<file path="src/rtl/maze_pkg.sv">
// Shared maze geometry, wall-index helpers and build-state encoding.
// Used by the build controller, the wall store and the renderer.
package maze_pkg;

  function automatic int idx_width(int cols, int rows);
    int h;
    int v;
    h = cols * (rows + 1);
    v = (cols + 1) * rows;
    return $clog2((h > v) ? h : v);
  endfunction

  localparam int COLS    = 16;
  localparam int ROWS    = 10;
  localparam int H_WALLS = COLS * (ROWS + 1);
  localparam int V_WALLS = (COLS + 1) * ROWS;
  localparam int IDX_W   = idx_width(COLS, ROWS);

  // Horizontal wall above cell (r,c); r runs 0..rows so the bottom border is row 'rows'.
  function automatic int h_idx(int r, int c, int cols);
    return r * cols + c;
  endfunction

  // Vertical wall left of cell (r,c); c runs 0..cols so the right border is column 'cols'.
  function automatic int v_idx(int r, int c, int cols);
    return r * (cols + 1) + c;
  endfunction

  typedef logic [2:0] build_state_t;
  localparam build_state_t ST_IDLE      = 3'd0;
  localparam build_state_t ST_FILL_H    = 3'd1;
  localparam build_state_t ST_FILL_V    = 3'd2;
  localparam build_state_t ST_CARVE_TOP = 3'd3;
  localparam build_state_t ST_CARVE     = 3'd4;
  localparam build_state_t ST_DONE      = 3'd5;

endpackage

</file>
<file path="src/rtl/maze_range_pick.sv">
// Scales a 7-bit random fraction onto 0..run_len-1: (rnd_hi * run_len) >> 7.
module maze_range_pick (
  input  logic [6:0] rnd_hi,
  input  logic [7:0] run_len,
  output logic [7:0] offset
);

  logic [14:0] product;

  assign product = {8'd0, rnd_hi} * {7'd0, run_len};
  assign offset  = product[14:7];

endmodule

</file>
<file path="src/rtl/maze_build_ctrl.sv">
// Maze build sequencer: fills all walls, then carves a sidewinder maze,
// issuing exactly one wall write per cycle through a single write port.
module maze_build_ctrl #(
  parameter int COLS  = maze_pkg::COLS,
  parameter int ROWS  = maze_pkg::ROWS,
  parameter int IDX_W = maze_pkg::idx_width(COLS, ROWS)
) (
  input  logic             clk,
  input  logic             rst,
  input  logic             start,
  input  logic [7:0]       rnd,
  output logic             wr_en,
  output logic             wr_sel,
  output logic [IDX_W-1:0] wr_index,
  output logic             wr_data,
  output logic             busy,
  output logic             done
);
  import maze_pkg::*;

  localparam int H_CNT = COLS * (ROWS + 1);
  localparam int V_CNT = (COLS + 1) * ROWS;
  localparam int RW    = $clog2(ROWS);

  build_state_t     state;
  logic [IDX_W-1:0] fill_idx;
  logic [RW-1:0]    row;
  logic [7:0]       col;
  logic [7:0]       run_start;

  logic             close;
  logic [7:0]       run_len;
  logic [7:0]       offset;
  logic [7:0]       k;

  // NOTE: every always_comb output gets a value on every path, so no latch is inferred.
  always_comb begin
    close   = (col == 8'(COLS - 1)) | rnd[0];
    run_len = col - run_start + 8'd1;
    k       = run_start + offset;
  end

  maze_range_pick u_pick (
    .rnd_hi  (rnd[7:1]),
    .run_len (run_len),
    .offset  (offset)
  );

  // NOTE: state and outputs use non-blocking assignments so every register sees pre-edge values.
  always_ff @(posedge clk) begin
    if (rst) begin
      state     <= ST_IDLE;
      fill_idx  <= '0;
      row       <= '0;
      col       <= '0;
      run_start <= '0;
      wr_en     <= 1'b0;
      wr_sel    <= 1'b0;
      wr_index  <= '0;
      wr_data   <= 1'b0;
      busy      <= 1'b0;
      done      <= 1'b0;
    end else begin
      wr_en <= 1'b0;
      done  <= 1'b0;
      case (state)
        ST_IDLE, ST_DONE: begin
          // First cycle in DONE still shows busy from the last write; retire it as the done pulse.
          if (state == ST_DONE && busy) begin
            busy <= 1'b0;
            done <= 1'b1;
          end else if (start) begin
            state    <= ST_FILL_H;
            busy     <= 1'b1;
            wr_en    <= 1'b1;
            wr_sel   <= 1'b0;
            wr_index <= '0;
            wr_data  <= 1'b1;
            fill_idx <= IDX_W'(1);
          end
        end

        ST_FILL_H: begin
          wr_en    <= 1'b1;
          wr_sel   <= 1'b0;
          wr_index <= fill_idx;
          wr_data  <= 1'b1;
          if (fill_idx == IDX_W'(H_CNT - 1)) begin
            state    <= ST_FILL_V;
            fill_idx <= '0;
          end else begin
            fill_idx <= fill_idx + IDX_W'(1);
          end
        end

        ST_FILL_V: begin
          wr_en    <= 1'b1;
          wr_sel   <= 1'b1;
          wr_index <= fill_idx;
          wr_data  <= 1'b1;
          if (fill_idx == IDX_W'(V_CNT - 1)) begin
            state <= ST_CARVE_TOP;
            col   <= '0;
          end else begin
            fill_idx <= fill_idx + IDX_W'(1);
          end
        end

        ST_CARVE_TOP: begin
          wr_en    <= 1'b1;
          wr_sel   <= 1'b1;
          wr_index <= IDX_W'(v_idx(0, int'(col) + 1, COLS));
          wr_data  <= 1'b0;
          if (col == 8'(COLS - 2)) begin
            state     <= ST_CARVE;
            row       <= RW'(1);
            col       <= '0;
            run_start <= '0;
          end else begin
            col <= col + 8'd1;
          end
        end

        ST_CARVE: begin
          wr_en   <= 1'b1;
          wr_data <= 1'b0;
          if (close) begin
            wr_sel    <= 1'b0;
            wr_index  <= IDX_W'(h_idx(int'(row), int'(k), COLS));
            run_start <= col + 8'd1;
          end else begin
            wr_sel   <= 1'b1;
            wr_index <= IDX_W'(v_idx(int'(row), int'(col) + 1, COLS));
          end
          if (col == 8'(COLS - 1)) begin
            col       <= '0;
            run_start <= '0;
            if (row == RW'(ROWS - 1)) state <= ST_DONE;
            else                      row   <= row + RW'(1);
          end else begin
            col <= col + 8'd1;
          end
        end

        default: state <= ST_IDLE;
      endcase
    end
  end

endmodule

</file>
<file path="config.mk">
export PLATFORM = asap7
export DESIGN_NAME = maze_build_ctrl
export DESIGN_NICKNAME = d
export VERILOG_FILES = /design/src/rtl/maze_pkg.sv /design/src/rtl/maze_range_pick.sv /design/src/rtl/maze_build_ctrl.sv
export SDC_FILE = /design/constraint.sdc
export NUM_CORES = 1
export LEC_CHECK = 0
export ABC_AREA = 1
export BUFFER_PORTS_ARGS = -buffer_cell BUFx2_ASAP7_75t_R
export CAP_MARGIN = 15
export CORE_ASPECT_RATIO = 2
export CORE_MARGIN = 1
export CORE_UTILIZATION = 45
export CORNER = WC
export DETAILED_ROUTE_END_ITERATION = 10
export GPL_TIMING_DRIVEN = 0
export PLACE_DENSITY = 0.69
export SYNTH_ARGS = -nofsm -noshare
export SYNTH_HDL_FRONTEND = slang
export SYNTH_SLANG_ARGS = --single-unit
</file>
<file path="constraint.sdc">
# times in ps, capacitances in fF
create_clock -name clk -period 3140 [get_ports clk]
set_clock_uncertainty 20 [all_clocks]
set_input_delay 314 -clock clk [delete_from_list [all_inputs] [get_ports clk]]
set_output_delay 314 -clock clk [all_outputs]
set_load 2 [all_outputs]
</file>
==> results.py, run 1 <==
metrics = {
    "route": {
        "routedWlPerCell_um": 1.80,
        "m4_length_um": 39,
        "m3WireLength_mm": 1.10,
        "vias_per_cell": 6.20,
        "routed_wl_mm": 1.61,
        "wl_m2_um": 447,
        "drtAntennaViolNets": 0,
        "drc": 0,
        "drt_pass1_iterations": 2,
        "dr_total_vias": 5545,
        "drtIter0Drc": 88,
        "highest_layer": "M5",
    },
    "layout": {
        "fin_nets": 805,
        "layout-drive-gt1-share_pct": 31.3,
        "layout_common_cells": "INVx1, NAND2x1, AND2x2, XOR2x2, NOR2x1",
        "mostFrequentLayoutCell": "INVx1",
        "syn2layout_area_growth_pct": 7.54,
        "n_antenna_cell": 0,
        "fin_area_um2": 87.1,
    },
    "synthesis": {
        "syn-num-nets": 780,
        "async_flop_share_pct": 0,
        "ys_top_cells_by_area": "DFFHQNx1, XOR2x2, FAx1",
        "synth_top_area_cell": "DFFHQNx1",
        "yosysUniqueCellTypes": 43,
        "syn_inst": 731,
        "synth_area_um2": 81.0,
        "synth_seq_cells": 44,
        "synth_ff_type": "DFFHQNx1",
        "ys_seq_area_share_pct": 15.8,
        "yosysWarnings": 1,
        "syn_avg_cell_area_um2": 0.111,
        "synth_top_area_share_pct": 15.8,
    },
    "floorplanning": {
        "design.die.area_um2": 241,
        "top_level_ports": 24,
        "start_util_pct": 46.0,
        "core_area_um2": 176,
        "dieWidth_um": 11.5,
        "chipHeight_um": 21.0,
        "fp-row-count": 69,
    },
    "clock_tree": {
        "cts_resized": 0,
        "cts_buffers": 5,
        "htree_levels": 2,
        "cts_sinks": 44,
        "cts.clk_slew.worst_paths_ps": 37,
        "clock_latency_ps": 84,
        "clockBufferDepth": 2,
        "cts_tree": "built",
        "root_buffer": "BUFx4",
        "cts_hold_buf": 0,
        "cts_setup_buffers": 0,
    },
    "sta": {
        "maxSlewHeadroom_pct": 41.0,
        "grt_setup_unrepaired": "no",
        "worstMarginPinSlew_ps": 189,
        "setup_tns_ps": 0,
        "maxSlewViolCount": 0,
        "max_freq_mhz": 599,
        "finalCritPeriodShare_pct": 53.2,
        "hold_violations": 0,
        "layout_min_cycle_time_ps": 1670,
        "setup_viol": 0,
    },
    "flow_run": {
        "max_cap_viol_count": 0,
    },
    "setup_path": {
        "startpoint_type": "register",
        "arrival_ps": 1714,
        "cp_common_cell": "FAx1",
        "critPathKind": "register to register",
        "crit_fanout": 6,
        "end_kind": "register",
        "cp_slowest_cell": "FAx1",
        "cpPeakStageDelay_ps": 163,
        "required_ps": 3184,
    },
    "place": {
        "gp_congestion": 0.556,
        "dp_hpwl_mm": 1.41,
        "dpl-instance-area_um2": 86.4,
        "io_buffers": 18,
    },
    "grt": {
        "grt_pass1_vias": 5539,
        "gr-total-overflow": 0,
        "grt_use_total_pct": 8.32,
        "grt_max_degree": 13,
        "grt_pass1_wl_mm": 2.58,
    },
    "min_path": {
        "min_path_type": "register to register",
    },
    "outcome": {
        "outcome": "complete, no violations",
    },
}
==> final timing paths <==
check                                  from  cells after the start           to  slack, ps
worst max-delay path                 col[3]                     31  wr_index[7]       1470
worst min-delay path            wr_index[6]                      1  wr_index[6]         74
worst max register to register       col[3]                     31  wr_index[7]       1470
worst min register to register  wr_index[6]                      1  wr_index[6]         74
==> layer usage <==
metal	vias up	GRT usage (%)
M1	2237	-
M2	3137	12.4
M3	142	23.9
M4	29	0.805
M5	0	1.70
M6	0	0
M7	-	0
==> through the flow <==
stage	cells	hold slack (ps)	utilization, %	setup WS [ps]
2_1_floorplan	731	64.9	-	1614
3_5_place_dp	887	72.0	49.1	1462
4_1_cts	895	74.1	49.5	1457
5_1_grt	895	77.5	49.5	1391
6_report	895	73.7	49.5	1470
3_3_place_gp	887	74.1	49.1	1477
==> worst max-delay path: cells and delay by family (launching register included) <==
kind                       cells  cell delay (ps)
adders and majority gates      7              642
buffers and inverters          5              180
xor gates and xnor gates       1               52
AOI/OAI and AO/OA              5              125
and+or+nand+nor               13              523
DFF                            1              103
==> registers in the layout (all words and copies together) (netlist names) <==
name,count
busy,1
col,8
done,1
fill_idx,8
row,4
run_start,8
state,3
wr_data,1
wr_en,1
wr_index,8
wr_sel,1
==> cell usage after synthesis (5+ instances only) <==
cell,number
INVx2,6
AND3x1,26
AOI21x1,35
OA21x2,21
AO21x1,35
XNOR2x2,11
DFFHQNx1,44
OA211x2,11
MAJx2,5
OAI21x1,29
AO22x1,11
AND2x2,58
XOR2x2,54
INVx1,147
FAx1,38
OR3x1,5
NAND2x1,76
NOR2x1,50
BUFx2,18
==> cell type report <==
cell class / count / area, µm²
inverters: 157 / 7.10
multi-input cells: 505 / 58.8
plain buffers: 25 / 2.30
flip-flops and latches: 44 / 12.8
clock buffers: 8 / 0.773
fillers: 1015 / 88.9
well taps: 138 / 4.02
repair buffers: 18 / 1.31
==> cell families after synthesis <==
logic type	synth area share (%)
AOI/OAI and AO/OA	21.5
xor gates and xnor gates	13.5
adders and majority gates	10.4
buffers and inverters	11.6
DFF	15.8
and+or+nand+nor	27.2
Power of run 1 is left out: the tool's default activity adds up to more than one toggle a clock period on the data nets, which glitch-free logic cannot reach.
==> run 2: changes to the inputs <==
--- a/config.mk
+++ b/config.mk
@@ -14,7 +14,7 @@
 export CORNER = WC
 export DETAILED_ROUTE_END_ITERATION = 10
 export GPL_TIMING_DRIVEN = 0
-export PLACE_DENSITY = 0.69
+export PLACE_DENSITY = 0.72
 export SYNTH_ARGS = -nofsm -noshare
 export SYNTH_HDL_FRONTEND = slang
 export SYNTH_SLANG_ARGS = --single-unit
==> constraint.sdc (replaced) <==
# times in ps, capacitances in fF
create_clock -name clk -period 1375 [get_ports clk]
set_clock_uncertainty 20 [all_clocks]
set_input_delay 137.5 -clock clk [delete_from_list [all_inputs] [get_ports clk]]
set_output_delay 137.5 -clock clk [all_outputs]
set_load 2 [all_outputs]
==> run 2 against run 1 <==
The run now ends with negative setup slack unresolved. Final cell count grew 5.3%. First-iteration DRC count shrank 30%. Global-route usage increased by 0.063 points. Register-to-register slack worse by 1600 ps.
==> results.py, run 2 (synthesis gave the netlist of run 1 again) <==
metrics = {
    "outcome": {
        "outcome": "complete, but fails checks",
        "violations": "negative setup slack",
    },
    "route": {
        "routedWlPerCell_um": 1.71,
        "m3WireLength_mm": 1.08,
        "drt_pass1_iterations": 4,
        "drc": 0,
        "m4_length_um": 49,
        "drtIter0Drc": 62,
        "vias_per_cell": 6.04,
        "wl_m2_um": 441,
        "dr_total_vias": 5693,
        "routed_wl_mm": 1.61,
        "drtAntennaViolNets": 0,
    },
    "floorplanning": {
        "chipHeight_um": 21.0,
        "design.die.area_um2": 241,
        "start_util_pct": 46.0,
        "dieWidth_um": 11.5,
        "top_level_ports": 24,
        "fp-row-count": 69,
        "core_area_um2": 176,
    },
    "layout": {
        "layout_common_cells": "INVx1, BUFx2, NAND2x1, AND2x2, XOR2x2",
        "syn2layout_area_growth_pct": 12.1,
        "n_antenna_cell": 0,
        "mostFrequentLayoutCell": "INVx1",
        "fin_nets": 853,
        "fill_cells": 1021,
        "layout-drive-gt1-share_pct": 36.3,
        "fin_area_um2": 90.9,
    },
    "sta": {
        "finalCritPeriodShare_pct": 107,
        "hold_violations": 0,
        "holdWs_ps": 48.4,
        "maxSlewViolCount": 0,
        "grt_setup_unrepaired": "yes",
        "finalWorstSetupSlack_ps": -96.5,
        "setup_viol": 5,
        "layout_min_cycle_time_ps": 1471,
        "maxSlewHeadroom_pct": 49.2,
        "worstMarginPinSlew_ps": 163,
        "setup_tns_ps": -330,
        "max_freq_mhz": 680,
    },
    "setup_path": {
        "rrSetupSlack_ps": -96,
        "end_kind": "register",
        "path_buf_inv": 3,
        "critPathKind": "register to register",
        "crit_fanout": 4,
        "arrival_ps": 1514,
        "path_delay_family": "adder cells",
        "cpPeakStageDelay_ps": 101,
        "cp_common_cell": "FAx1",
        "required_ps": 1417,
        "cp_slowest_cell": "DFFHQNx1",
        "startpoint_type": "register",
    },
    "clock_tree": {
        "clock_latency_ps": 83,
        "htree_levels": 2,
        "cts.clk_slew.worst_paths_ps": 36,
        "cts_hold_buf": 0,
        "root_buffer": "BUFx4",
        "cts_tree": "built",
        "clockBufferDepth": 2,
        "cts_buffers": 5,
        "cts_sinks": 44,
    },
    "place": {
        "dpl-instance-area_um2": 86.5,
        "dp_hpwl_mm": 1.40,
        "dp_slack_ps": -257,
        "gp_congestion": 0.552,
        "io_buffers": 18,
    },
    "min_path": {
        "min_path_type": "primary input to register",
    },
    "grt": {
        "grt_pass1_wl_mm": 2.60,
        "gr-total-overflow": 0,
        "grt_max_degree": 13,
        "grt_use_total_pct": 8.39,
        "grt_pass1_vias": 5800,
    },
    "flow_run": {
        "max_cap_viol_count": 0,
    },
}
[run 2: cell count changes in the layout (fill, tap and decap cells not counted), sizes merged]
| cell | before | now |
|---|---|---|
| BUF | 51 | 98 |
[run 2: per-layer routing]
metal | share of wire (%) | track usage (%) | vias to the layer above
M2 | 27 | 12.4 | 3193
M1 | - | - | 2329
M6 | 0 | 0 | 0
M3 | 67 | 24.0 | 149
M5 | 2.2 | 1.99 | 0
M7 | 0 | 0 | -
M4 | 3.0 | 0.805 | 22
[run 2: through the flow]
step	instances	utilization, %
after global routing	942	51.6
final	942	51.6
after global placement	887	49.2
after floorplan	731	-
after detailed placement	887	49.2
after CTS	926	51.0
[run 2: repair_timing]
action,in CTS,in global routing
gates cloned,0,0
setup buffers,32,17
setup endpoints to repair,6,6
pin swaps,24,14
gates resized for setup,3,6
[run 2: cell type report]
cell class | instances | area, µm² | share of cell area, %
Clock buffer | 7 | 0.744 | 0.818
Sequential cell | 44 | 12.8 | 14.1
Inverter | 157 | 7.17 | 7.89
Buffer | 24 | 2.07 | 2.28
Tap cell | 138 | 4.02 | 4.43
Multi-Input combinational cell | 505 | 59.0 | 64.9
Timing Repair Buffer | 67 | 5.04 | 5.55
[run 2: worst paths after layout]
| kind | endpoint | startpoint | cells after the start |
|---|---|---|---|
| min | wr_sel | rst | 2 |
| min reg2reg | wr_index[4] | wr_index[4] | 1 |
| max | wr_index[7] | col[3] | 30 |
| max reg2reg | wr_index[7] | col[3] | 30 |
Power of run 2 is left out for the same reason.
==> run 3: changes to the inputs <==
--- a/config.mk
+++ b/config.mk
@@ -17,4 +17,6 @@
 export PLACE_DENSITY = 0.72
 export SYNTH_ARGS = -nofsm -noshare
 export SYNTH_HDL_FRONTEND = slang
+export SYNTH_HIERARCHICAL = 1
+export SYNTH_MINIMUM_KEEP_SIZE = 0
 export SYNTH_SLANG_ARGS = --single-unit
==> run 3 against run 2 <==
The run still ends with negative setup slack unresolved. Non-clock buffer count increased by 1. Global-route usage increased by 0.38 points. Core utilization shrank 0.86 points. Worst hold slack improved by 7.5 ps. Critical path depth rose by 8. Routed wire length rose by 9.8%. Flip-flop and latch count did not move. Synthesized area rose by 7.3%. Via count increased by 7.7%. Final cell count increased by 5.9%. Critical endpoint is now wr_index[5].
==> results.py, run 3 <==
metrics = {
    "synthesis": {
        "syn_avg_cell_area_um2": 0.110,
        "ys_seq_area_share_pct": 14.8,
        "ys_top_cells_by_area": "DFFHQNx1, FAx1, AND2x2",
        "syn_inst": 792,
        "synth_top_area_cell": "DFFHQNx1",
        "yosysUniqueCellTypes": 41,
        "synth_seq_cells": 44,
        "yosysWarnings": 33,
        "synth_top_area_share_pct": 14.8,
        "syn-num-nets": 842,
        "synth_common_cells": "INVx1, AND2x2, NAND2x1, NOR2x1, DFFHQNx1",
        "async_flop_share_pct": 0,
        "yosys.cell_count.top_type": "INVx1",
        "synth_ff_type": "DFFHQNx1",
        "synth_area_um2": 86.9,
    },
    "clock_tree": {
        "cts_sinks": 44,
        "root_buffer": "BUFx4",
        "cts_tree": "built",
        "cts_buffers": 5,
        "cts_hold_buf": 0,
        "clockBufferDepth": 2,
        "cts.clk_slew.worst_paths_ps": 42,
        "clock_latency_ps": 85,
        "htree_levels": 2,
    },
    "sta": {
        "hold_violations": 0,
        "grt_setup_unrepaired": "yes",
        "setup_viol": 8,
        "maxSlewHeadroom_pct": 52.4,
        "finalCritPeriodShare_pct": 118,
        "maxSlewViolCount": 0,
        "finalWorstSetupSlack_ps": -247,
        "worstMarginPinSlew_ps": 152,
        "layout_min_cycle_time_ps": 1622,
        "holdWs_ps": 55.9,
        "max_freq_mhz": 617,
    },
    "flow_run": {
        "max_cap_viol_count": 0,
    },
    "place": {
        "placed_cells": 955,
        "dpl-instance-area_um2": 92.8,
        "io_buffers": 19,
        "gp_congestion": 0.557,
        "dp_hpwl_mm": 1.51,
    },
    "layout": {
        "fin_nets": 903,
        "instances_no_fill": 998,
        "n_antenna_cell": 0,
        "syn2layout_area_growth_pct": 10.9,
        "layout_common_cells": "INVx1, AND2x2, BUFx2, NOR2x1, NAND2x1",
        "mostFrequentLayoutCell": "INVx1",
        "layout-drive-gt1-share_pct": 38.9,
        "fill_cells": 1091,
        "fin_area_um2": 96.4,
    },
    "outcome": {
        "outcome": "complete, but fails checks",
        "violations": "negative setup slack",
    },
    "setup_path": {
        "crit_path_start": "run_start[1]",
        "crit_path_end": "wr_index[5]",
        "cpPeakStageDelay_ps": 106,
        "r2r_start": "run_start[1]",
        "cp_slowest_cell": "DFFHQNx1",
        "end_kind": "register",
        "arrival_ps": 1668,
        "regToRegEndpoint": "wr_index[5]",
        "required_ps": 1421,
        "crit_fanout": 4,
        "startpoint_type": "register",
        "cp_common_cell": "FAx1",
        "worstRegToRegCells": 38,
        "critPathKind": "register to register",
        "rrSetupSlack_ps": -247,
    },
    "route": {
        "vias_per_cell": 6.14,
        "routed_wl_mm": 1.77,
        "dr_total_vias": 6130,
        "drtIter0Drc": 85,
        "drc": 0,
        "drtAntennaViolNets": 0,
        "drt_pass1_iterations": 4,
        "routedWlPerCell_um": 1.77,
    },
    "floorplanning": {
        "fp-row-count": 72,
        "top_level_ports": 24,
        "design.die.area_um2": 256,
        "start_util_pct": 45.8,
        "core_area_um2": 190,
        "chipHeight_um": 21.7,
        "dieWidth_um": 11.8,
    },
    "grt": {
        "grt_max_degree": 15,
        "gr-total-overflow": 0,
        "grt_pass1_wl_mm": 2.84,
        "grt_use_total_pct": 8.77,
        "grt_pass1_vias": 6117,
    },
    "power_and_ir_drop": {
        "p_leak_uw": 1.27,
        "power_uw": 419,
        "ir_drop_mv": 2.19,
        "power.density_mw_per_mm2": 4340,
    },
    "min_path": {
        "min_path_type": "register to register",
    },
}
## run 3: cell types whose count changed in the layout (fill, tap and decap cells not counted), sizes merged, moves of 7 or more
cell,previous run,this run
AND2,61,79
NAND2,79,62
OAI21,29,43
OA21,21,34
INV,157,169
XOR2,56,44
AO22,11,2
NAND3,3,12
AO21,35,42
## run 3: worst min path at each step
| stage | depth (start not counted) | endpoint | start | slack, ps |
|---|---|---|---|---|
| after CTS | 1 | fill_idx[7] | fill_idx[7] | 57 |
| after floorplan | 1 | fill_idx[7] | fill_idx[7] | 54 |
| after global routing | 1 | fill_idx[7] | fill_idx[7] | 60 |
| after global placement | 1 | fill_idx[7] | fill_idx[7] | 57 |
| final | 1 | fill_idx[7] | fill_idx[7] | 56 |
| after detailed placement | 1 | fill_idx[7] | fill_idx[7] | 57 |
## run 3: where the power goes
group / internal, µW / leakage (µW) / switching, µW / total (µW)
registers: 39.7 / 0.116 / 2.82 / 42.6
clock network: 6.81 / 0.0130 / 10.4 / 17.2
logic: 169 / 1.14 / 189 / 359
total: 215 / 1.27 / 203 / 419
## run 3: critical path: cells and delay by family, from the launching register on
family / cells / cell delay [ps]
AO/OA/AOI/OAI: 9 / 267
XOR/XNOR: 2 / 105
adder cells (fa/ha/maj): 10 / 598
buffers and inverters: 12 / 360
flip-flops: 1 / 106
AND/OR/NAND/NOR: 5 / 142
## run 3: metal layers
| metal | track usage [%] | wire [µm] | vias to the layer above |
|---|---|---|---|
| M7 | 0 | 0 | - |
| M6 | 0 | 0 | 0 |
| M5 | 1.86 | 40 | 0 |
| M4 | 0.827 | 52 | 32 |
| M3 | 25.0 | 1200 | 135 |
| M2 | 13.1 | 471 | 3461 |
| M1 | - | - | 2502 |
## run 3: final cells by class
cell class	instances	area [µm²]	area share [%]
clock inverter	2	0.175	0.181
clock buffer	6	0.627	0.650
multi-input combinational	543	63.4	65.7
timing repair buffer	54	4.05	4.20
sequential	44	12.8	13.3
inverter	167	7.68	7.97
buffer	38	3.50	3.63
tap	144	4.20	4.35
## run 3: per-stage QoR
step	setup TNS, ps	worst slack (ps)	utilization, %
2_1_floorplan	-1132	-276	-
3_3_place_gp	-2072	-411	48.8
3_5_place_dp	-2104	-418	48.8
4_1_cts	-1299	-249	50.6
5_1_grt	-1854	-320	50.8
6_report	-1309	-247	50.8
## run 3: cells by family after synthesis
kind of cell | after synthesis | share of synthesized area (%)
AO/OA/AOI/OAI | 189 | 24.0
flip-flops | 44 | 14.8
buffers and inverters | 205 | 12.7
AND/OR/NAND/NOR | 259 | 28.9
adder cells (fa/ha/maj) | 39 | 9.16
XOR/XNOR | 56 | 10.4
## run 3: repair_timing
| action | in CTS | in global routing |
|---|---|---|
| setup endpoints to repair | 8 | 8 |
| gates resized for setup | 6 | 7 |
| pin swaps | 26 | 20 |
| setup buffers | 32 | 4 |
No activity file was read; power rests on OpenSTA's default activity.
